Note: the PDK is modified. The flow below ran on IHP SG13G2 with a modified .lib file, in which the cells' delays, pin capacitances and power were randomly rescaled. The results are therefore not those of the original IHP SG13G2. The other PDK files (.lef, .gds, wire RC) are unchanged.

--- config.mk ---
export PLATFORM = ihp-sg13g2
export DESIGN_NAME = riscv_mc_ctrl
export DESIGN_NICKNAME = d
export VERILOG_FILES = /design/src/rtl/riscv_ctrl_pkg.sv /design/src/rtl/riscv_op_decode.sv /design/src/rtl/riscv_mc_ctrl.sv
export SDC_FILE = /design/constraint.sdc
export NUM_CORES = 1
export LEC_CHECK = 0
export ABC_AREA = 1
export BUFFER_PORTS_ARGS = -buffer_cell sg13g2_buf_1
export CORE_MARGIN = 24
export CORE_UTILIZATION = 55
export CTS_CLUSTER_SIZE = 6
export DETAILED_ROUTE_END_ITERATION = 8
export GPL_TIMING_DRIVEN = 0
export LIB_FILES = /design/modified/sg13g2_stdcell_typ_1p20V_25C.lib
export PLACE_DENSITY = 0.86
export SYNTH_ARGS = -nofsm -noshare
export SYNTH_HDL_FRONTEND = slang
export SYNTH_HIERARCHICAL = 1
export SYNTH_SLANG_ARGS = --single-unit
export TNS_END_PERCENT = 10
--- constraint.sdc ---
create_clock -name clk -period 4 [get_ports clk]
set_input_delay 1 -clock clk [delete_from_list [all_inputs] [get_ports clk]]
set_output_delay 1 -clock clk [all_outputs]
set_load 0.01 [all_outputs]
--- src/rtl/riscv_ctrl_pkg.sv ---
// Shared encodings for the multi-cycle RISC-V controller: opcodes, datapath
// select codes, FSM state encoding and the decoded instruction class.
package riscv_ctrl_pkg;

    localparam logic [6:0] OPC_LUI    = 7'b0110111;
    localparam logic [6:0] OPC_AUIPC  = 7'b0010111;
    localparam logic [6:0] OPC_JAL    = 7'b1101111;
    localparam logic [6:0] OPC_JALR   = 7'b1100111;
    localparam logic [6:0] OPC_BRANCH = 7'b1100011;
    localparam logic [6:0] OPC_LOAD   = 7'b0000011;
    localparam logic [6:0] OPC_STORE  = 7'b0100011;
    localparam logic [6:0] OPC_OPIMM  = 7'b0010011;
    localparam logic [6:0] OPC_OP     = 7'b0110011;

    localparam logic [2:0] IMM_R     = 3'b000;
    localparam logic [2:0] IMM_I     = 3'b001;
    localparam logic [2:0] IMM_S     = 3'b010;
    localparam logic [2:0] IMM_B     = 3'b011;
    localparam logic [2:0] IMM_J     = 3'b100;
    localparam logic [2:0] IMM_LUI   = 3'b101;
    localparam logic [2:0] IMM_AUIPC = 3'b110;

    localparam logic [1:0] PC_PLUS4 = 2'b00;
    localparam logic [1:0] PC_REL   = 2'b01;
    localparam logic [1:0] PC_JALR  = 2'b10;

    localparam logic [1:0] WB_ALU  = 2'b00;
    localparam logic [1:0] WB_LOAD = 2'b01;
    localparam logic [1:0] WB_PC4  = 2'b10;

    localparam logic [1:0] SRCA_RS1  = 2'b00;
    localparam logic [1:0] SRCA_PC   = 2'b01;
    localparam logic [1:0] SRCA_ZERO = 2'b10;

    localparam logic [1:0] ALU_ADD  = 2'b00;
    localparam logic [1:0] ALU_BR   = 2'b01;
    localparam logic [1:0] ALU_FUNC = 2'b10;

    typedef enum logic [2:0] {
        ST_IDLE   = 3'd0,
        ST_FETCH  = 3'd1,
        ST_DECODE = 3'd2,
        ST_EXEC   = 3'd3,
        ST_MEM    = 3'd4,
        ST_WB     = 3'd5,
        ST_HALT   = 3'd6
    } state_t;

    typedef enum logic [3:0] {
        CLS_OP      = 4'd0,
        CLS_OPIMM   = 4'd1,
        CLS_LUI     = 4'd2,
        CLS_AUIPC   = 4'd3,
        CLS_JAL     = 4'd4,
        CLS_JALR    = 4'd5,
        CLS_BRANCH  = 4'd6,
        CLS_LOAD    = 4'd7,
        CLS_STORE   = 4'd8,
        CLS_ILLEGAL = 4'd9
    } instr_class_t;

endpackage

--- src/rtl/riscv_op_decode.sv ---
// Combinational opcode classifier: maps instr[6:0] to an instruction class,
// the immediate-generator select and an illegal-opcode flag.
import riscv_ctrl_pkg::*;

module riscv_op_decode (
    input  logic [6:0]   opcode,
    output instr_class_t cls,
    output logic [2:0]   imm_sel,
    output logic         illegal
);

    // Opcode lookup; anything unlisted is reported illegal.
    always_comb begin
        cls     = CLS_ILLEGAL;
        imm_sel = IMM_R;
        illegal = 1'b0;
        case (opcode)
            OPC_LUI:    begin cls = CLS_LUI;    imm_sel = IMM_LUI;   end
            OPC_AUIPC:  begin cls = CLS_AUIPC;  imm_sel = IMM_AUIPC; end
            OPC_JAL:    begin cls = CLS_JAL;    imm_sel = IMM_J;     end
            OPC_JALR:   begin cls = CLS_JALR;   imm_sel = IMM_I;     end
            OPC_BRANCH: begin cls = CLS_BRANCH; imm_sel = IMM_B;     end
            OPC_LOAD:   begin cls = CLS_LOAD;   imm_sel = IMM_I;     end
            OPC_STORE:  begin cls = CLS_STORE;  imm_sel = IMM_S;     end
            OPC_OPIMM:  begin cls = CLS_OPIMM;  imm_sel = IMM_I;     end
            OPC_OP:     begin cls = CLS_OP;     imm_sel = IMM_R;     end
            default:    begin cls = CLS_ILLEGAL; imm_sel = IMM_R; illegal = 1'b1; end
        endcase
    end

endmodule

--- src/rtl/riscv_mc_ctrl.sv ---
// Multi-cycle RISC-V main controller: FETCH/DECODE/EXEC/MEM/WB sequencing,
// datapath selects, bus handshakes and a halt-on-fault watchdog.
import riscv_ctrl_pkg::*;

module riscv_mc_ctrl #(
    parameter int unsigned TIMEOUT_CYCLES = 32'd255
) (
    input  logic        clk,
    input  logic        rst_n,
    input  logic [31:0] instr,
    output logic        imem_req,
    input  logic        imem_ack,
    output logic        dmem_req,
    output logic        dmem_we,
    input  logic        dmem_ack,
    input  logic        dmem_err,
    input  logic        br_taken,
    output logic        ir_we,
    output logic        pc_we,
    output logic [1:0]  pc_sel,
    output logic [2:0]  imm_sel,
    output logic [1:0]  alu_src_a,
    output logic        alu_src_b,
    output logic [1:0]  alu_op,
    output logic        rf_we,
    output logic [1:0]  wb_sel,
    output logic [2:0]  state,
    output logic        illegal,
    output logic        timeout
);

    // The watchdog fires on the cycle whose wait would make the count reach TIMEOUT_CYCLES.
    localparam logic [7:0] WD_LAST = 8'(TIMEOUT_CYCLES - 32'd1);
    localparam logic       WD_EN   = (TIMEOUT_CYCLES != 32'd0);

    state_t       state_r;
    state_t       state_next_s;
    instr_class_t class_r;
    logic [2:0]   imm_sel_r;
    logic         rd_nz_r;
    logic [7:0]   wd_cnt_r;
    logic         illegal_r;
    logic         timeout_r;
    logic         set_ill_s;
    logic         set_to_s;
    logic         wd_hit_s;

    instr_class_t dec_cls_s;
    logic [2:0]   dec_imm_s;
    logic         dec_ill_s;
    logic         unused_instr_hi_s;

    assign unused_instr_hi_s = ^instr[31:12];
    assign wd_hit_s          = WD_EN && (wd_cnt_r == WD_LAST);

    riscv_op_decode u_dec (
        .opcode  (instr[6:0]),
        .cls     (dec_cls_s),
        .imm_sel (dec_imm_s),
        .illegal (dec_ill_s)
    );

    // Next-state selection and fault flag requests.
    always_comb begin
        state_next_s = state_r;
        set_ill_s    = 1'b0;
        set_to_s     = 1'b0;
        case (state_r)
            ST_IDLE: state_next_s = ST_FETCH;
            ST_FETCH: begin
                if (imem_ack) begin
                    state_next_s = ST_DECODE;
                end else if (wd_hit_s) begin
                    state_next_s = ST_HALT;
                    set_to_s     = 1'b1;
                end else begin
                    state_next_s = ST_FETCH;
                end
            end
            ST_DECODE: begin
                if (dec_ill_s) begin
                    state_next_s = ST_HALT;
                    set_ill_s    = 1'b1;
                end else begin
                    state_next_s = ST_EXEC;
                end
            end
            ST_EXEC: begin
                case (class_r)
                    CLS_LOAD, CLS_STORE: state_next_s = ST_MEM;
                    CLS_BRANCH:          state_next_s = ST_FETCH;
                    default:             state_next_s = ST_WB;
                endcase
            end
            ST_MEM: begin
                // A bus error outranks an ack arriving in the same cycle.
                if (dmem_err) begin
                    state_next_s = ST_HALT;
                end else if (dmem_ack) begin
                    state_next_s = (class_r == CLS_STORE) ? ST_FETCH : ST_WB;
                end else if (wd_hit_s) begin
                    state_next_s = ST_HALT;
                    set_to_s     = 1'b1;
                end else begin
                    state_next_s = ST_MEM;
                end
            end
            ST_WB:   state_next_s = ST_FETCH;
            ST_HALT: state_next_s = ST_HALT;
            default: state_next_s = ST_HALT;
        endcase
    end

    // State register, sticky fault flags and the decoded-instruction latch.
    always_ff @(posedge clk or negedge rst_n) begin
        if (!rst_n) begin
            state_r   <= ST_IDLE;
            class_r   <= CLS_OP;
            imm_sel_r <= IMM_R;
            rd_nz_r   <= 1'b0;
            illegal_r <= 1'b0;
            timeout_r <= 1'b0;
        end else begin
            state_r <= state_next_s;
            if (set_ill_s) illegal_r <= 1'b1;
            if (set_to_s)  timeout_r <= 1'b1;
            if (state_r == ST_DECODE) begin
                class_r   <= dec_cls_s;
                imm_sel_r <= dec_imm_s;
                rd_nz_r   <= (instr[11:7] != 5'd0);
            end
        end
    end

    // Watchdog: restarts on every state change, counts while a bus wait is pending.
    always_ff @(posedge clk or negedge rst_n) begin
        if (!rst_n) begin
            wd_cnt_r <= 8'd0;
        end else if (state_next_s != state_r) begin
            wd_cnt_r <= 8'd0;
        end else if ((state_r == ST_FETCH) || (state_r == ST_MEM)) begin
            wd_cnt_r <= wd_cnt_r + 8'd1;
        end else begin
            wd_cnt_r <= wd_cnt_r;
        end
    end

    // Datapath selects and strobes decoded from state and latched class.
    always_comb begin
        imem_req  = 1'b0;
        dmem_req  = 1'b0;
        dmem_we   = 1'b0;
        ir_we     = 1'b0;
        pc_we     = 1'b0;
        pc_sel    = PC_PLUS4;
        imm_sel   = IMM_R;
        alu_src_a = SRCA_RS1;
        alu_src_b = 1'b0;
        alu_op    = ALU_ADD;
        rf_we     = 1'b0;
        wb_sel    = WB_ALU;
        case (state_r)
            ST_FETCH: begin
                imem_req = 1'b1;
                ir_we    = imem_ack;
            end
            ST_EXEC: begin
                imm_sel = imm_sel_r;
                case (class_r)
                    CLS_OP:    alu_op = ALU_FUNC;
                    CLS_OPIMM: begin alu_op = ALU_FUNC; alu_src_b = 1'b1; end
                    CLS_LUI:   begin alu_src_a = SRCA_ZERO; alu_src_b = 1'b1; end
                    CLS_AUIPC: begin alu_src_a = SRCA_PC; alu_src_b = 1'b1; end
                    CLS_LOAD, CLS_STORE: alu_src_b = 1'b1;
                    CLS_BRANCH: begin
                        alu_op = ALU_BR;
                        pc_we  = 1'b1;
                        pc_sel = br_taken ? PC_REL : PC_PLUS4;
                    end
                    default: alu_op = ALU_ADD;
                endcase
            end
            ST_MEM: begin
                imm_sel  = imm_sel_r;
                dmem_req = 1'b1;
                dmem_we  = (class_r == CLS_STORE);
                if ((class_r == CLS_STORE) && dmem_ack && !dmem_err) begin
                    pc_we = 1'b1;
                end else begin
                    pc_we = 1'b0;
                end
            end
            ST_WB: begin
                imm_sel = imm_sel_r;
                rf_we   = rd_nz_r;
                pc_we   = 1'b1;
                case (class_r)
                    CLS_LOAD: wb_sel = WB_LOAD;
                    CLS_JAL:  begin wb_sel = WB_PC4; pc_sel = PC_REL;  end
                    CLS_JALR: begin wb_sel = WB_PC4; pc_sel = PC_JALR; end
                    default:  begin wb_sel = WB_ALU; pc_sel = PC_PLUS4; end
                endcase
            end
            default: imem_req = 1'b0;
        endcase
    end

    assign state   = state_r;
    assign illegal = illegal_r;
    assign timeout = timeout_r;

endmodule

--- ihp-sg13g2_excerpts/config.mk ---
# Some lines of ihp-sg13g2/config.mk
# A value set with ?= is a default, which the design's own settings replace.
export DONT_USE_CELLS += \
sg13g2_lgcp_1 \
sg13g2_sighold \
sg13g2_slgcp_1 \
sg13g2_dfrbp_2
export IO_PLACER_V ?= Metal2
export IO_PLACER_H ?= Metal3
export CORE_MARGIN ?= 17.5
export PLACE_DENSITY ?= 0.65
export MIN_ROUTING_LAYER    ?= Metal2
export MAX_ROUTING_LAYER    ?= Metal5
--- ihp-sg13g2_excerpts/tech.lef ---
# Some lines of ihp-sg13g2/lef/sg13g2_tech.lef
LAYER Metal2
  TYPE ROUTING ;
  DIRECTION VERTICAL ;
  PITCH 0.48 ;
  WIDTH 0.20 ;
END Metal2
LAYER Metal3
  TYPE ROUTING ;
  DIRECTION HORIZONTAL ;
  PITCH 0.42 ;
  WIDTH 0.20 ;
END Metal3
LAYER Metal4
  TYPE ROUTING ;
  DIRECTION VERTICAL ;
  PITCH 0.48 ;
  WIDTH 0.20 ;
END Metal4
LAYER Metal5
  TYPE ROUTING ;
  DIRECTION HORIZONTAL ;
  PITCH 0.42 ;
  WIDTH 0.20 ;
END Metal5
# Some lines of ihp-sg13g2/lef/sg13g2_stdcell.lef
SITE CoreSite
  CLASS CORE ;
  SIZE 0.48 BY 3.78 ;
END CoreSite
--- ihp-sg13g2_excerpts/setRC.tcl ---
# Some lines of ihp-sg13g2/setRC.tcl
# kohm/um and pF/um, for estimates until the routed wires are extracted.
set_layer_rc -layer Metal2 -resistance 2.53519E-03 -capacitance 1.69121E-04
set_layer_rc -layer Metal3 -resistance 1.54329E-03 -capacitance 1.82832E-04
set_layer_rc -layer Metal4 -resistance 6.31424E-04 -capacitance 1.66454E-04
set_layer_rc -layer Metal5 -resistance 6.84051E-04 -capacitance 8.57431E-05
set_wire_rc -signal -resistance 2.07259E-03 -capacitance 1.73072E-04
set_wire_rc -clock -resistance 2.48603E-03 -capacitance 1.44812E-04
--- ihp-sg13g2_excerpts/modified/cells.lib ---
/* modified .lib (not the original values) */
/* An excerpt, not the whole library; the values are the modified ones that the flow read. Cells:
   for some kinds of gate, the type with the most instances after synthesis. It also covers part of
   the worst setup path after layout. Some of that path's arcs have their delay table, with only the
   index points near the path's slews and loads. The other tables are samples, cut to their first
   index points. Everything else is left out. */
/* /design/modified/sg13g2_stdcell_typ_1p20V_25C.lib (modified) */
library (sg13g2_stdcell_typ_1p20V_25C) {
  delay_model : table_lookup;
  capacitive_load_unit (1,pf);
  leakage_power_unit : "1pW";
  time_unit : "1ns";
  voltage_unit : "1V";
  nom_voltage : 1.2;
  power_lut_template (POWER_7x7ds1) {
    variable_1 : input_transition_time;
    variable_2 : total_output_net_capacitance;
  }
  lu_table_template (TIMING_DELAY_7x7ds1) {
    variable_1 : input_net_transition;
    variable_2 : total_output_net_capacitance;
  }
  power_lut_template (passive_POWER_7x1ds1) {
    variable_1 : input_transition_time;
  }
  cell (sg13g2_a21oi_1) {
    area : 9.072;
    cell_leakage_power : 180.874;
    pin (Y) {
      direction : "output";
      function : "!((A1*A2)+B1)";
      timing () {
        related_pin : "A1";
        timing_sense : negative_unate;
        timing_type : combinational;
        cell_rise (TIMING_DELAY_7x7ds1) {
          index_1 ("0.0186, 0.0966");
          index_2 ("0.001, 0.0234");
          values ( \
            "0.0633288, 0.241249", \
            "0.0980745, 0.285069" \
          );
        }
      }
    }
    pin (A1) {
      direction : "input";
      capacitance : 0.00304406;
      rise_capacitance : 0.00301578;
      fall_capacitance : 0.00307234;
    }
    pin (A2) {
      direction : "input";
      capacitance : 0.00307998;
      rise_capacitance : 0.00312678;
      fall_capacitance : 0.00303319;
    }
    pin (B1) {
      direction : "input";
      capacitance : 0.00290707;
      rise_capacitance : 0.00297829;
      fall_capacitance : 0.00283587;
    }
  }
  cell (sg13g2_and3_1) {
    area : 12.7008;
    cell_leakage_power : 249.325;
    pin (X) {
      direction : "output";
      function : "(A*B*C)";
      timing () {
        related_pin : "A";
        timing_sense : positive_unate;
        timing_type : combinational;
        cell_rise (TIMING_DELAY_7x7ds1) {
          index_1 ("0.0186, 0.0966, 0.174");
          index_2 ("0.001, 0.0234");
          values ( \
            "0.0818094, 0.150612", \
            "0.110747, 0.180014", \
            "0.131813, 0.202477" \
          );
        }
      }
      internal_power () {
        related_pin : "C";
        rise_power (POWER_7x7ds1) {
          index_1 ("0.0186, 0.0966, 0.174");
          index_2 ("0.001, 0.0234, 0.039");
          values ( \
            "0.00899016, 0.00931171, 0.00932587", \
            "0.00879563, 0.00911894, 0.00912909", \
            "0.00876147, 0.00899852, 0.00905335" \
          );
        }
      }
    }
    pin (A) {
      direction : "input";
      capacitance : 0.00337251;
      rise_capacitance : 0.00336304;
      fall_capacitance : 0.00338196;
    }
    pin (B) {
      direction : "input";
      capacitance : 0.00334417;
      rise_capacitance : 0.00340018;
      fall_capacitance : 0.00328815;
    }
    pin (C) {
      direction : "input";
      capacitance : 0.0033549;
      rise_capacitance : 0.00342689;
      fall_capacitance : 0.00328291;
    }
  }
  cell (sg13g2_buf_1) {
    area : 7.2576;
    cell_leakage_power : 156.65;
    pin (X) {
      direction : "output";
      function : "A";
      timing () {
        related_pin : "A";
        timing_sense : positive_unate;
        timing_type : combinational;
        cell_rise (TIMING_DELAY_7x7ds1) {
          index_1 ("0.0966, 0.174");
          index_2 ("0.001, 0.0234");
          values ( \
            "0.061401, 0.110429", \
            "0.0768031, 0.126376" \
          );
        }
      }
    }
    pin (A) {
      direction : "input";
      capacitance : 0.00323665;
      rise_capacitance : 0.0032786;
      fall_capacitance : 0.00319469;
    }
  }
  cell (sg13g2_dfrbpq_1) {
    area : 48.9888;
    cell_leakage_power : 1082.29;
    pin (Q) {
      direction : "output";
      function : "IQ";
      timing () {
        related_pin : "CLK";
        timing_sense : non_unate;
        timing_type : rising_edge;
        cell_rise (TIMING_DELAY_7x7ds1) {
          index_1 ("0.0186, 0.0966");
          index_2 ("0.001, 0.0234, 0.039");
          values ( \
            "0.148496, 0.210478, 0.251628", \
            "0.184189, 0.246717, 0.287977" \
          );
        }
      }
    }
    pin (CLK) {
      direction : "input";
      capacitance : 0.00379446;
      rise_capacitance : 0.00406801;
      fall_capacitance : 0.00347532;
      internal_power () {
        rise_power (passive_POWER_7x1ds1) {
          index_1 ("0.0186, 0.0966");
          values ( \
            "0.00938978, 0.00906142" \
          );
        }
      }
    }
    pin (D) {
      direction : "input";
      capacitance : 0.00194488;
      rise_capacitance : 0.00193106;
      fall_capacitance : 0.00195872;
    }
    pin (RESET_B) {
      direction : "input";
      capacitance : 0.00696872;
      rise_capacitance : 0.00698233;
      fall_capacitance : 0.00695738;
    }
    ff (IQ,IQN) {
      clear : "RESET_B'";
      clocked_on : "CLK";
      next_state : "D";
    }
  }
  cell (sg13g2_inv_1) {
    area : 5.4432;
    cell_leakage_power : 114.036;
    pin (Y) {
      direction : "output";
      function : "!(A)";
    }
    pin (A) {
      direction : "input";
      capacitance : 0.00398576;
      rise_capacitance : 0.00405769;
      fall_capacitance : 0.00391384;
    }
  }
  cell (sg13g2_inv_2) {
    area : 7.2576;
    pin (Y) {
      direction : "output";
      function : "!(A)";
      timing () {
        related_pin : "A";
        timing_sense : negative_unate;
        timing_type : combinational;
        cell_fall (TIMING_DELAY_7x7ds1) {
          index_1 ("0.0966, 0.174, 0.3294");
          index_2 ("0.001, 0.0468");
          values ( \
            "0.0318228, 0.109042", \
            "0.0399548, 0.140607", \
            "0.0501575, 0.187745" \
          );
        }
      }
    }
    pin (A) {
      direction : "input";
      capacitance : 0.00788808;
      rise_capacitance : 0.0080292;
      fall_capacitance : 0.00774696;
    }
  }
  cell (sg13g2_mux2_1) {
    area : 18.144;
    cell_leakage_power : 709.456;
    pin (X) {
      direction : "output";
      function : "(!S*A0)+(S*A1)";
      timing () {
        related_pin : "A0";
        timing_sense : positive_unate;
        timing_type : combinational;
        cell_rise (TIMING_DELAY_7x7ds1) {
          index_1 ("0.0186, 0.0966, 0.174");
          index_2 ("0.001, 0.0234");
          values ( \
            "0.0925374, 0.175255", \
            "0.134134, 0.217242", \
            "0.162441, 0.246594" \
          );
        }
      }
    }
    pin (A0) {
      direction : "input";
      capacitance : 0.0040318;
      rise_capacitance : 0.00409336;
      fall_capacitance : 0.00397022;
    }
    pin (A1) {
      direction : "input";
      capacitance : 0.00418268;
      rise_capacitance : 0.00424401;
      fall_capacitance : 0.00412136;
    }
    pin (S) {
      direction : "input";
      capacitance : 0.00732295;
      rise_capacitance : 0.00739006;
      fall_capacitance : 0.00725584;
    }
  }
  cell (sg13g2_nand2_1) {
    area : 7.2576;
    cell_leakage_power : 146.242;
    pin (Y) {
      direction : "output";
      function : "!(A*B)";
    }
    pin (A) {
      direction : "input";
      capacitance : 0.00395372;
      rise_capacitance : 0.00401087;
      fall_capacitance : 0.00389658;
    }
    pin (B) {
      direction : "input";
      capacitance : 0.00408002;
      rise_capacitance : 0.00424156;
      fall_capacitance : 0.00391847;
    }
  }
  cell (sg13g2_nand2b_1) {
    area : 9.072;
    pin (Y) {
      direction : "output";
      function : "!(!A_N*B)";
      timing () {
        related_pin : "A_N";
        timing_sense : positive_unate;
        timing_type : combinational;
        cell_fall (TIMING_DELAY_7x7ds1) {
          index_1 ("0.0186, 0.0966, 0.174");
          index_2 ("0.001, 0.0234");
          values ( \
            "0.0858309, 0.2174", \
            "0.129956, 0.262337", \
            "0.157331, 0.290119" \
          );
        }
      }
    }
    pin (A_N) {
      direction : "input";
      capacitance : 0.00307179;
      rise_capacitance : 0.00311278;
      fall_capacitance : 0.0030308;
    }
    pin (B) {
      direction : "input";
      capacitance : 0.00414476;
      rise_capacitance : 0.00430688;
      fall_capacitance : 0.00398264;
    }
  }
  cell (sg13g2_nor2_1) {
    area : 7.2576;
    cell_leakage_power : 160.042;
    pin (Y) {
      direction : "output";
      function : "!(A+B)";
      internal_power () {
        related_pin : "B";
        rise_power (POWER_7x7ds1) {
          index_1 ("0.0186, 0.0966, 0.174");
          index_2 ("0.001, 0.0234, 0.039");
          values ( \
            "0.00223291, 0.00265055, 0.00265306", \
            "0.00214952, 0.00239736, 0.00243286", \
            "0.00230356, 0.00237525, 0.00239428" \
          );
        }
      }
    }
    pin (A) {
      direction : "input";
      capacitance : 0.00410492;
      rise_capacitance : 0.00406644;
      fall_capacitance : 0.00414339;
    }
    pin (B) {
      direction : "input";
      capacitance : 0.00394073;
      rise_capacitance : 0.00404024;
      fall_capacitance : 0.00384121;
    }
  }
  cell (sg13g2_nor2_2) {
    area : 10.8864;
    pin (Y) {
      direction : "output";
      function : "!(A+B)";
      timing () {
        related_pin : "B";
        timing_sense : negative_unate;
        timing_type : combinational;
        cell_rise (TIMING_DELAY_7x7ds1) {
          index_1 ("0.0186, 0.0966");
          index_2 ("0.001, 0.0234, 0.039");
          values ( \
            "0.0372731, 0.119181, 0.17397", \
            "0.0619019, 0.15989, 0.21591" \
          );
        }
      }
    }
    pin (A) {
      direction : "input";
      capacitance : 0.00783448;
      rise_capacitance : 0.00777276;
      fall_capacitance : 0.0078962;
    }
    pin (B) {
      direction : "input";
      capacitance : 0.00756583;
      rise_capacitance : 0.00776401;
      fall_capacitance : 0.00736764;
    }
  }
  cell (sg13g2_o21ai_1) {
    area : 9.072;
    cell_leakage_power : 188.694;
    pin (Y) {
      direction : "output";
      function : "!((A1+A2)*B1)";
      timing () {
        related_pin : "A2";
        timing_sense : negative_unate;
        timing_type : combinational;
        cell_rise (TIMING_DELAY_7x7ds1) {
          index_1 ("0.0186, 0.0966, 0.174");
          index_2 ("0.001, 0.0234, 0.039");
          values ( \
            "0.0748593, 0.276946, 0.414382", \
            "0.112509, 0.32255, 0.460436", \
            "0.138934, 0.367098, 0.505545" \
          );
        }
      }
    }
    pin (A1) {
      direction : "input";
      capacitance : 0.00421444;
      rise_capacitance : 0.00433023;
      fall_capacitance : 0.00409865;
    }
    pin (A2) {
      direction : "input";
      capacitance : 0.00417575;
      rise_capacitance : 0.00440942;
      fall_capacitance : 0.00394207;
    }
    pin (B1) {
      direction : "input";
      capacitance : 0.00401204;
      rise_capacitance : 0.00412453;
      fall_capacitance : 0.00389955;
    }
  }
  cell (sg13g2_or2_1) {
    area : 9.072;
    cell_leakage_power : 183.832;
    pin (X) {
      direction : "output";
      function : "(A+B)";
      timing () {
        related_pin : "A";
        timing_sense : positive_unate;
        timing_type : combinational;
        cell_fall (TIMING_DELAY_7x7ds1) {
          index_1 ("0.0186, 0.0966");
          index_2 ("0.001, 0.0234");
          values ( \
            "0.0751099, 0.127475", \
            "0.0988913, 0.151922" \
          );
        }
      }
    }
    pin (A) {
      direction : "input";
      capacitance : 0.00350563;
      rise_capacitance : 0.00349221;
      fall_capacitance : 0.00351903;
    }
    pin (B) {
      direction : "input";
      capacitance : 0.00326191;
      rise_capacitance : 0.00333552;
      fall_capacitance : 0.00318828;
    }
  }
  cell (sg13g2_xnor2_1) {
    area : 14.5152;
    cell_leakage_power : 338.895;
    pin (Y) {
      direction : "output";
      function : "!(A^B)";
      timing () {
        related_pin : "A";
        timing_sense : non_unate;
        timing_type : combinational;
        cell_rise (TIMING_DELAY_7x7ds1) {
          index_1 ("0.0186, 0.0966");
          index_2 ("0.001, 0.0234");
          values ( \
            "0.0582038, 0.199464", \
            "0.0876734, 0.233884" \
          );
        }
      }
    }
    pin (A) {
      direction : "input";
      capacitance : 0.00725211;
      rise_capacitance : 0.00729492;
      fall_capacitance : 0.00720929;
    }
    pin (B) {
      direction : "input";
      capacitance : 0.00656392;
      rise_capacitance : 0.0065914;
      fall_capacitance : 0.00653644;
    }
  }
}
The following results are with the modified .lib, not the original.
## Yosys cells after proc, flatten, opt, wreduce, memory -nomap -nowiden

Cells that the tools add are included.

| operators by class | value |
|---|---|
| $add $sub $neg | 1 |
| $mul | 0 |
| divide/modulo/power cells | 0 |
| $lt $le $gt $ge | 0 |
| eq/ne operators | 24 |
| shift operators | 0 |
| multiplexer cells | 41 |
| bitwise operators | 0 |
| reductions and logical operators | 16 |

Operator list:

| cell | number |
|---|---|
| 4-bit one-hot mux with 9 select lines | 1 |
| 7-bit by 6-bit equality test with 1-bit output (second input constant) | 3 |
| 7-bit equality test (second input constant) | 3 |
| 3-bit 2-to-1 mux | 7 |
| 2-bit one-hot mux with 2 select lines | 5 |
| 3-bit one-hot mux with 6 select lines | 1 |
| 1-bit 2-to-1 mux | 17 |
| 4-bit by 3-bit equality test with 1-bit output (second input constant) | 4 |
| 8-bit 2-to-1 mux | 2 |
| 3-bit one-hot mux with 5 select lines | 1 |
| 7-bit by 5-bit equality test with 1-bit output (second input constant) | 2 |
| 9-bit OR reduction | 1 |
| 8-bit by 1-bit adder with 8-bit output (second input constant) | 1 |
| 4-bit by 2-bit equality test with 1-bit output (second input constant) | 2 |
| 8-bit equality test (second input constant) | 1 |
| 2-bit 2-to-1 mux | 4 |
| 2-bit OR reduction | 4 |
| 7-bit by 2-bit equality test with 1-bit output (second input constant) | 1 |
| 3-bit by 2-bit equality test with 1-bit output (second input constant) | 2 |
| 3-bit equality test (second input constant) | 2 |
| 3-bit one-hot mux with 2 select lines | 1 |
| 3-bit OR reduction | 2 |
| 5-bit nonzero test | 1 |
| 5-bit OR reduction | 1 |
| other kinds (12) | 13 |

| word-level totals | value |
|---|---|
| register bits | 21 |
| bits in latches | 0 |
| memory bits (writable) | 0 |
| ROM bits | 0 |
| input bits | 38 |
| logic and storage cells | 89 |
| memories kept | 0 |

## Longest topological paths before layout

| depth | value |
|---|---|
| depth after elaboration | 7 |
| mapped depth | 14 |

## Hierarchy

The synthesis kept the hierarchy.

Modules (own cells, without submodules):

| module | times used | cells an instance | area an instance (um^2) |
|---|---|---|---|
| riscv_mc_ctrl | 1 | 173 | 2380.5 |
| riscv_op_decode | 1 | 41 | 368.3 |

## Worst setup path after synthesis

Ideal clock, no wire load.

| timing path | value |
|---|---|
| path type | input port to output port |
| from | in instr[2] |
| to | out pc_we |
| arrival | 2.035 ns |
| setup slack | 0.965 ns |
| stages on the path | 12 |
| buffers on the path | 0 |
| cell sequence | nor2_2 > inv_1 > nor2_2 > inv_2 > nor2_2 > or3_2 > inv_1 > nor2b_1 > or2_1 > or2_1 > nand2b_1 > o21ai_1 |

RTL lines:

| item | line | text |
|---|---|---|
| start, declared | riscv_mc_ctrl.sv:10 | `input logic [31:0] instr,` |
| end, declared | riscv_mc_ctrl.sv:19 | `output logic pc_we,` |

## Cells and area after synthesis, for the excerpt's cell types

Instances and area:

| cell type | number | area of all instances (um^2) |
|---|---|---|
| nor2_1 | 34 | 246.8 |
| inv_1 | 26 | 141.5 |
| nand2_1 | 23 | 166.9 |
| dfrbpq_1 | 21 | 1028.8 |
| a21oi_1 | 16 | 145.2 |
| and3_1 | 15 | 190.5 |
| o21ai_1 | 9 | 81.6 |
| or2_1 | 8 | 72.6 |
| nor2_2 | 6 | 65.3 |
| xnor2_1 | 4 | 58.1 |
| buf_1 | 3 | 21.8 |
| nand2b_1 | 2 | 18.1 |
| inv_2 | 2 | 14.5 |
| mux2_1 | 1 | 18.1 |
| other types (18) | 44 | 479.0 |
| total | 214 | 2748.8 |

## Slew, load and delay along the final worst setup path

Loads are pin plus wire capacitance. Wire resistance can move a delay away from a plain table lookup.

| launch | value |
|---|---|
| path type | input port to output port |
| arrival at the input port | 1.0000 ns |

Arc by arc:

| cell type | pins | transitions | wire delay to the input (ns) | input slew (ns) | fanout | load capacitance (pF) | cell delay (ns) | output arrival (ns) |
|---|---|---|---|---|---|---|---|---|
| buf_1 | A to X | fall to fall | 0.0000 | 0.0001 | 3 | 0.0176 | 0.0631 | 1.0632 |
| nor2_2 | A to Y | fall to rise | 0.0002 | 0.0460 | 2 | 0.0092 | 0.0874 | 1.1507 |
| inv_1 | A to Y | rise to fall | 0.0000 | 0.0692 | 1 | 0.0096 | 0.0551 | 1.2059 |
| nor2_2 | A to Y | fall to rise | 0.0001 | 0.0410 | 3 | 0.0212 | 0.1295 | 1.3354 |
| inv_2 | A to Y | rise to fall | 0.0003 | 0.1230 | 2 | 0.0162 | 0.0627 | 1.3984 |
| nor2_2 | B to Y | fall to rise | 0.0001 | 0.0443 | 1 | 0.0053 | 0.0620 | 1.4606 |
| or3_2 | C to X | rise to rise | 0.0001 | 0.0520 | 3 | 0.0226 | 0.0954 | 1.5560 |
| inv_1 | A to Y | rise to fall | 0.0002 | 0.0481 | 2 | 0.0093 | 0.0469 | 1.6031 |
| nor2b_1 | B_N to Y | fall to fall | 0.0000 | 0.0364 | 2 | 0.0107 | 0.1080 | 1.7111 |
| or2_1 | A to X | fall to fall | 0.0001 | 0.0711 | 1 | 0.0048 | 0.1000 | 1.8112 |
| or2_1 | A to X | fall to fall | 0.0000 | 0.0266 | 2 | 0.0075 | 0.0927 | 1.9040 |
| nand2b_1 | A_N to Y | fall to fall | 0.0000 | 0.0327 | 2 | 0.0076 | 0.1325 | 2.0365 |
| o21ai_1 | A2 to Y | fall to rise | 0.0000 | 0.0944 | 1 | 0.0039 | 0.1389 | 2.1754 |
| buf_1 | A to X | rise to rise | 0.0000 | 0.1074 | 1 | 0.0137 | 0.0912 | 2.2666 |

| end of the path | value |
|---|---|
| arrival | 2.2669 ns |
| required time | 3.0000 ns |
| setup slack | 0.7331 ns |

The following results are with the modified .lib, not the original.
==> results.yml <==
outcome:
  outcome: "complete, no violations"
pwr:
  clockPowerShare_pct: 14.1
  comb_power_share_pct: 40.1
  ir_drop_mv: 2.98
  powerDensity_nw_per_um2: 243
  net-switching-power_uw: 312
  p_sw_share_pct: 40.7
  leakage_nw: 280
  internal_power_uw: 454
  fin_total_pwr_uw: 766
  p_seq_share_pct: 45.8
grt:
  grt_overflow_total: 0
  grt_pass1_vias: 1422
  antenna_found_initial: 0
  grt_max_degree: 9
  grt_pass1_wl_mm: 8.72
  grt_use_total_pct: 5.55
routing:
  wl_metal2_mm: 2.86
  finalWirelength_mm: 5.32
  first_pass_iters: 4
  metal4_length_um: 172
  drt_iter0_markers: 65
  vias: 1442
  drc: 0
  ant_nets: 0
  routedWlPerCell_um: 20.0
  vias_per_cell: 5.42
  metal3_length_mm: 2.28
cells_and_area:
  multi_input_area_um2: 1500
  nets: 303
  seqCellArea_um2: 1030
  layout-drive-gt1-share_pct: 9.40
  syn2layout_area_growth_pct: 14.9
  fillCellCount: 267
  n_antenna_cell: 0
  final_area_um2: 3160
worst_setup_path:
  reg2reg_to: "wd_cnt_r[2]$_DFFE_PN0P_"
  start_kind: "input pin"
  r2r_setup_slack_ps: 2330
  worst_ep_arrival_time_ps: 2270
  reg2reg_depth: 9
  r2r-start: "state[0]$_DFF_PN0_"
  crit_type: "input pin to output port"
  crit_required_ps: 3000
  end_kind: "output port"
  crit_path_end: "pc_we"
  crit_path_max_fanout: 3
  startpoint: "instr[2]"
hold_path:
  hold_depth: 1
  hold_class: "flip-flop to flip-flop"
clock_network:
  clk_latency_ps: 150
  cts_root_buffer: "buf_4"
  cts.clk_slew.worst_paths_ps: 40
  cts_resized: 0
  cts-buffers-inserted: 5
  cts_sinks: 21
  tritoncts: "built"
  postCtsSetupBuffers: 0
  holdBufCountCts: 0
  htreeDepth: 2
  clk_path_buf_depth: 2
placed_design:
  place_area_um2: 3070
  dp_hpwl_mm: 4.45
  routabilityCongestion: 0.515
  io_buffers: 40
floorplanning:
  die_h_um: 119
  ios: 61
  core_area_um2: 4800
  taps: 0
  die_w_um: 119
  initial_utilization_pct: 57.3
  row_count: 18
  die-area_um2: 14100
timing:
  setup_tns_ps: 0
  period_share_pct: 81.7
  slew_viol_final: 0
  clock_skew_ps: 4.01
  hold_viol: 0
  rsz0062_at_grt: "false"
  tightest_slew_ps: 330
  max_slew_margin_pct: 86.8
  drv_fanout: 0
  fin_crit_ps: 3270
  setup_violations: 0
  max_freq_mhz: 306
logic_synthesis:
  synth-seq-cells: 21
  synth_top_area_share_pct: 37.4
  ys.flop_type: "dfrbpq_1"
  synth_top_cell_by_area: "dfrbpq_1"
  yosys_warnings: 4
  postSynthCellCount: 214
  synth.area.top_cells: "dfrbpq_1 37%, nor2_1 9.0%, and3_1 6.9%"
  avgSynthCellArea_um2: 12.8
  netlist_area_um2: 2750
  ys_seq_area_share_pct: 37.4
  syn_nets: 252
  yosysUniqueCellTypes: 32
  synth.most_common_cell: "nor2_1"
  ys_top_cells_by_count: "34 x nor2_1, 26 x inv_1, 23 x nand2_1, 21 x dfrbpq_1, 16 x a21oi_1"
job:
  drv_cap: 0
per-layer routing:
metal	vias up	GRT usage, %	share of wire, %
Metal5	-	0	0
Metal4	0	0	3.2
Metal3	35	8.14	43
Metal2	606	14.9	54
Metal1	801	-	-
cells in the final DEF, fill, tap and decap left out, types with 2 or more instances in the layout:
cell type	instances
buf_1	47
nor2_1	34
inv_1	29
nand2_1	23
dfrbpq_1	21
a21oi_1	16
and3_1	15
and2_1	10
o21ai_1	9
or2_1	8
nand3_1	7
nor2_2	6
nor2b_1	5
buf_4	5
xnor2_1	4
nand2_2	3
or3_1	2
nand2b_1	2
nor3_1	2
and4_1	2
or3_2	2
xor2_1	2
inv_2	2
sequential cells by signal, summed over array words and instances (netlist names):
signal	count
state	3
timeout	1
class_r	4
illegal	1
wd_cnt_r	8
rd_nz_r	1
imm_sel_r	3
kinds of logic (layout without fill, tap and decap cells):
family	after synthesis	count (layout)	synth area share (%)
and+or+nand+nor	127	127	42.6
AOI/OAI and AO/OA	25	25	8.25
muxes	1	1	0.660
buffers and inverters	34	86	7.85
DFF	21	21	37.4
xor gates and xnor gates	6	6	3.17
power groups by stage:
stage / registers (mW) / logic (mW) / clock network (mW)
after floorplan: 0.347 / 0.217 / 0
final: 0.351 / 0.307 / 0.108
after detailed placement: 0.352 / 0.311 / 0
after global placement: 0.351 / 0.296 / 0
after global routing: 0.356 / 0.351 / 0.120
after CTS: 0.350 / 0.310 / 0.109
worst max-delay path: stages:
cell	delay, ps
buf_1	60
nor2_2	90
inv_1	60
nor2_2	130
inv_2	60
nor2_2	60
or3_2	100
inv_1	50
nor2b_1	110
or2_1	100
or2_1	90
nand2b_1	130
o21ai_1	140
buf_1	90
area by class of cell:
type | count | share of cell area, %
Multi-Input combinational cell | 159 | 47.6
Clock inverter | 3 | 0.517
Sequential cell | 21 | 32.6
Clock buffer | 5 | 2.30
Buffer | 4 | 0.977
Timing Repair Buffer | 44 | 10.1
Inverter | 30 | 5.86
through the flow:
step / worst slack, ps / util (%) / cells / hold slack [ps]
after floorplan: 965 / - / 214 / 287
after global placement: 753 / 63.3 / 254 / 276
after detailed placement: 722 / 63.9 / 258 / 284
after CTS: 722 / 65.8 / 266 / 294
after global routing: 596 / 65.8 / 266 / 310
final: 733 / 65.8 / 266 / 289
how the worst min path moves through the flow:
stage                             startpoint  slack, ps                        to
floorplan           imm_sel_r[0]$_DFFE_PN0P_        290  imm_sel_r[0]$_DFFE_PN0P_
global placement         illegal$_DFFE_PN0P_        280       illegal$_DFFE_PN0P_
detailed placement       illegal$_DFFE_PN0P_        280       illegal$_DFFE_PN0P_
CTS                      illegal$_DFFE_PN0P_        290       illegal$_DFFE_PN0P_
global route             illegal$_DFFE_PN0P_        310       illegal$_DFFE_PN0P_
finish                   illegal$_DFFE_PN0P_        290       illegal$_DFFE_PN0P_
No activity file was read; power rests on OpenSTA's default activity.
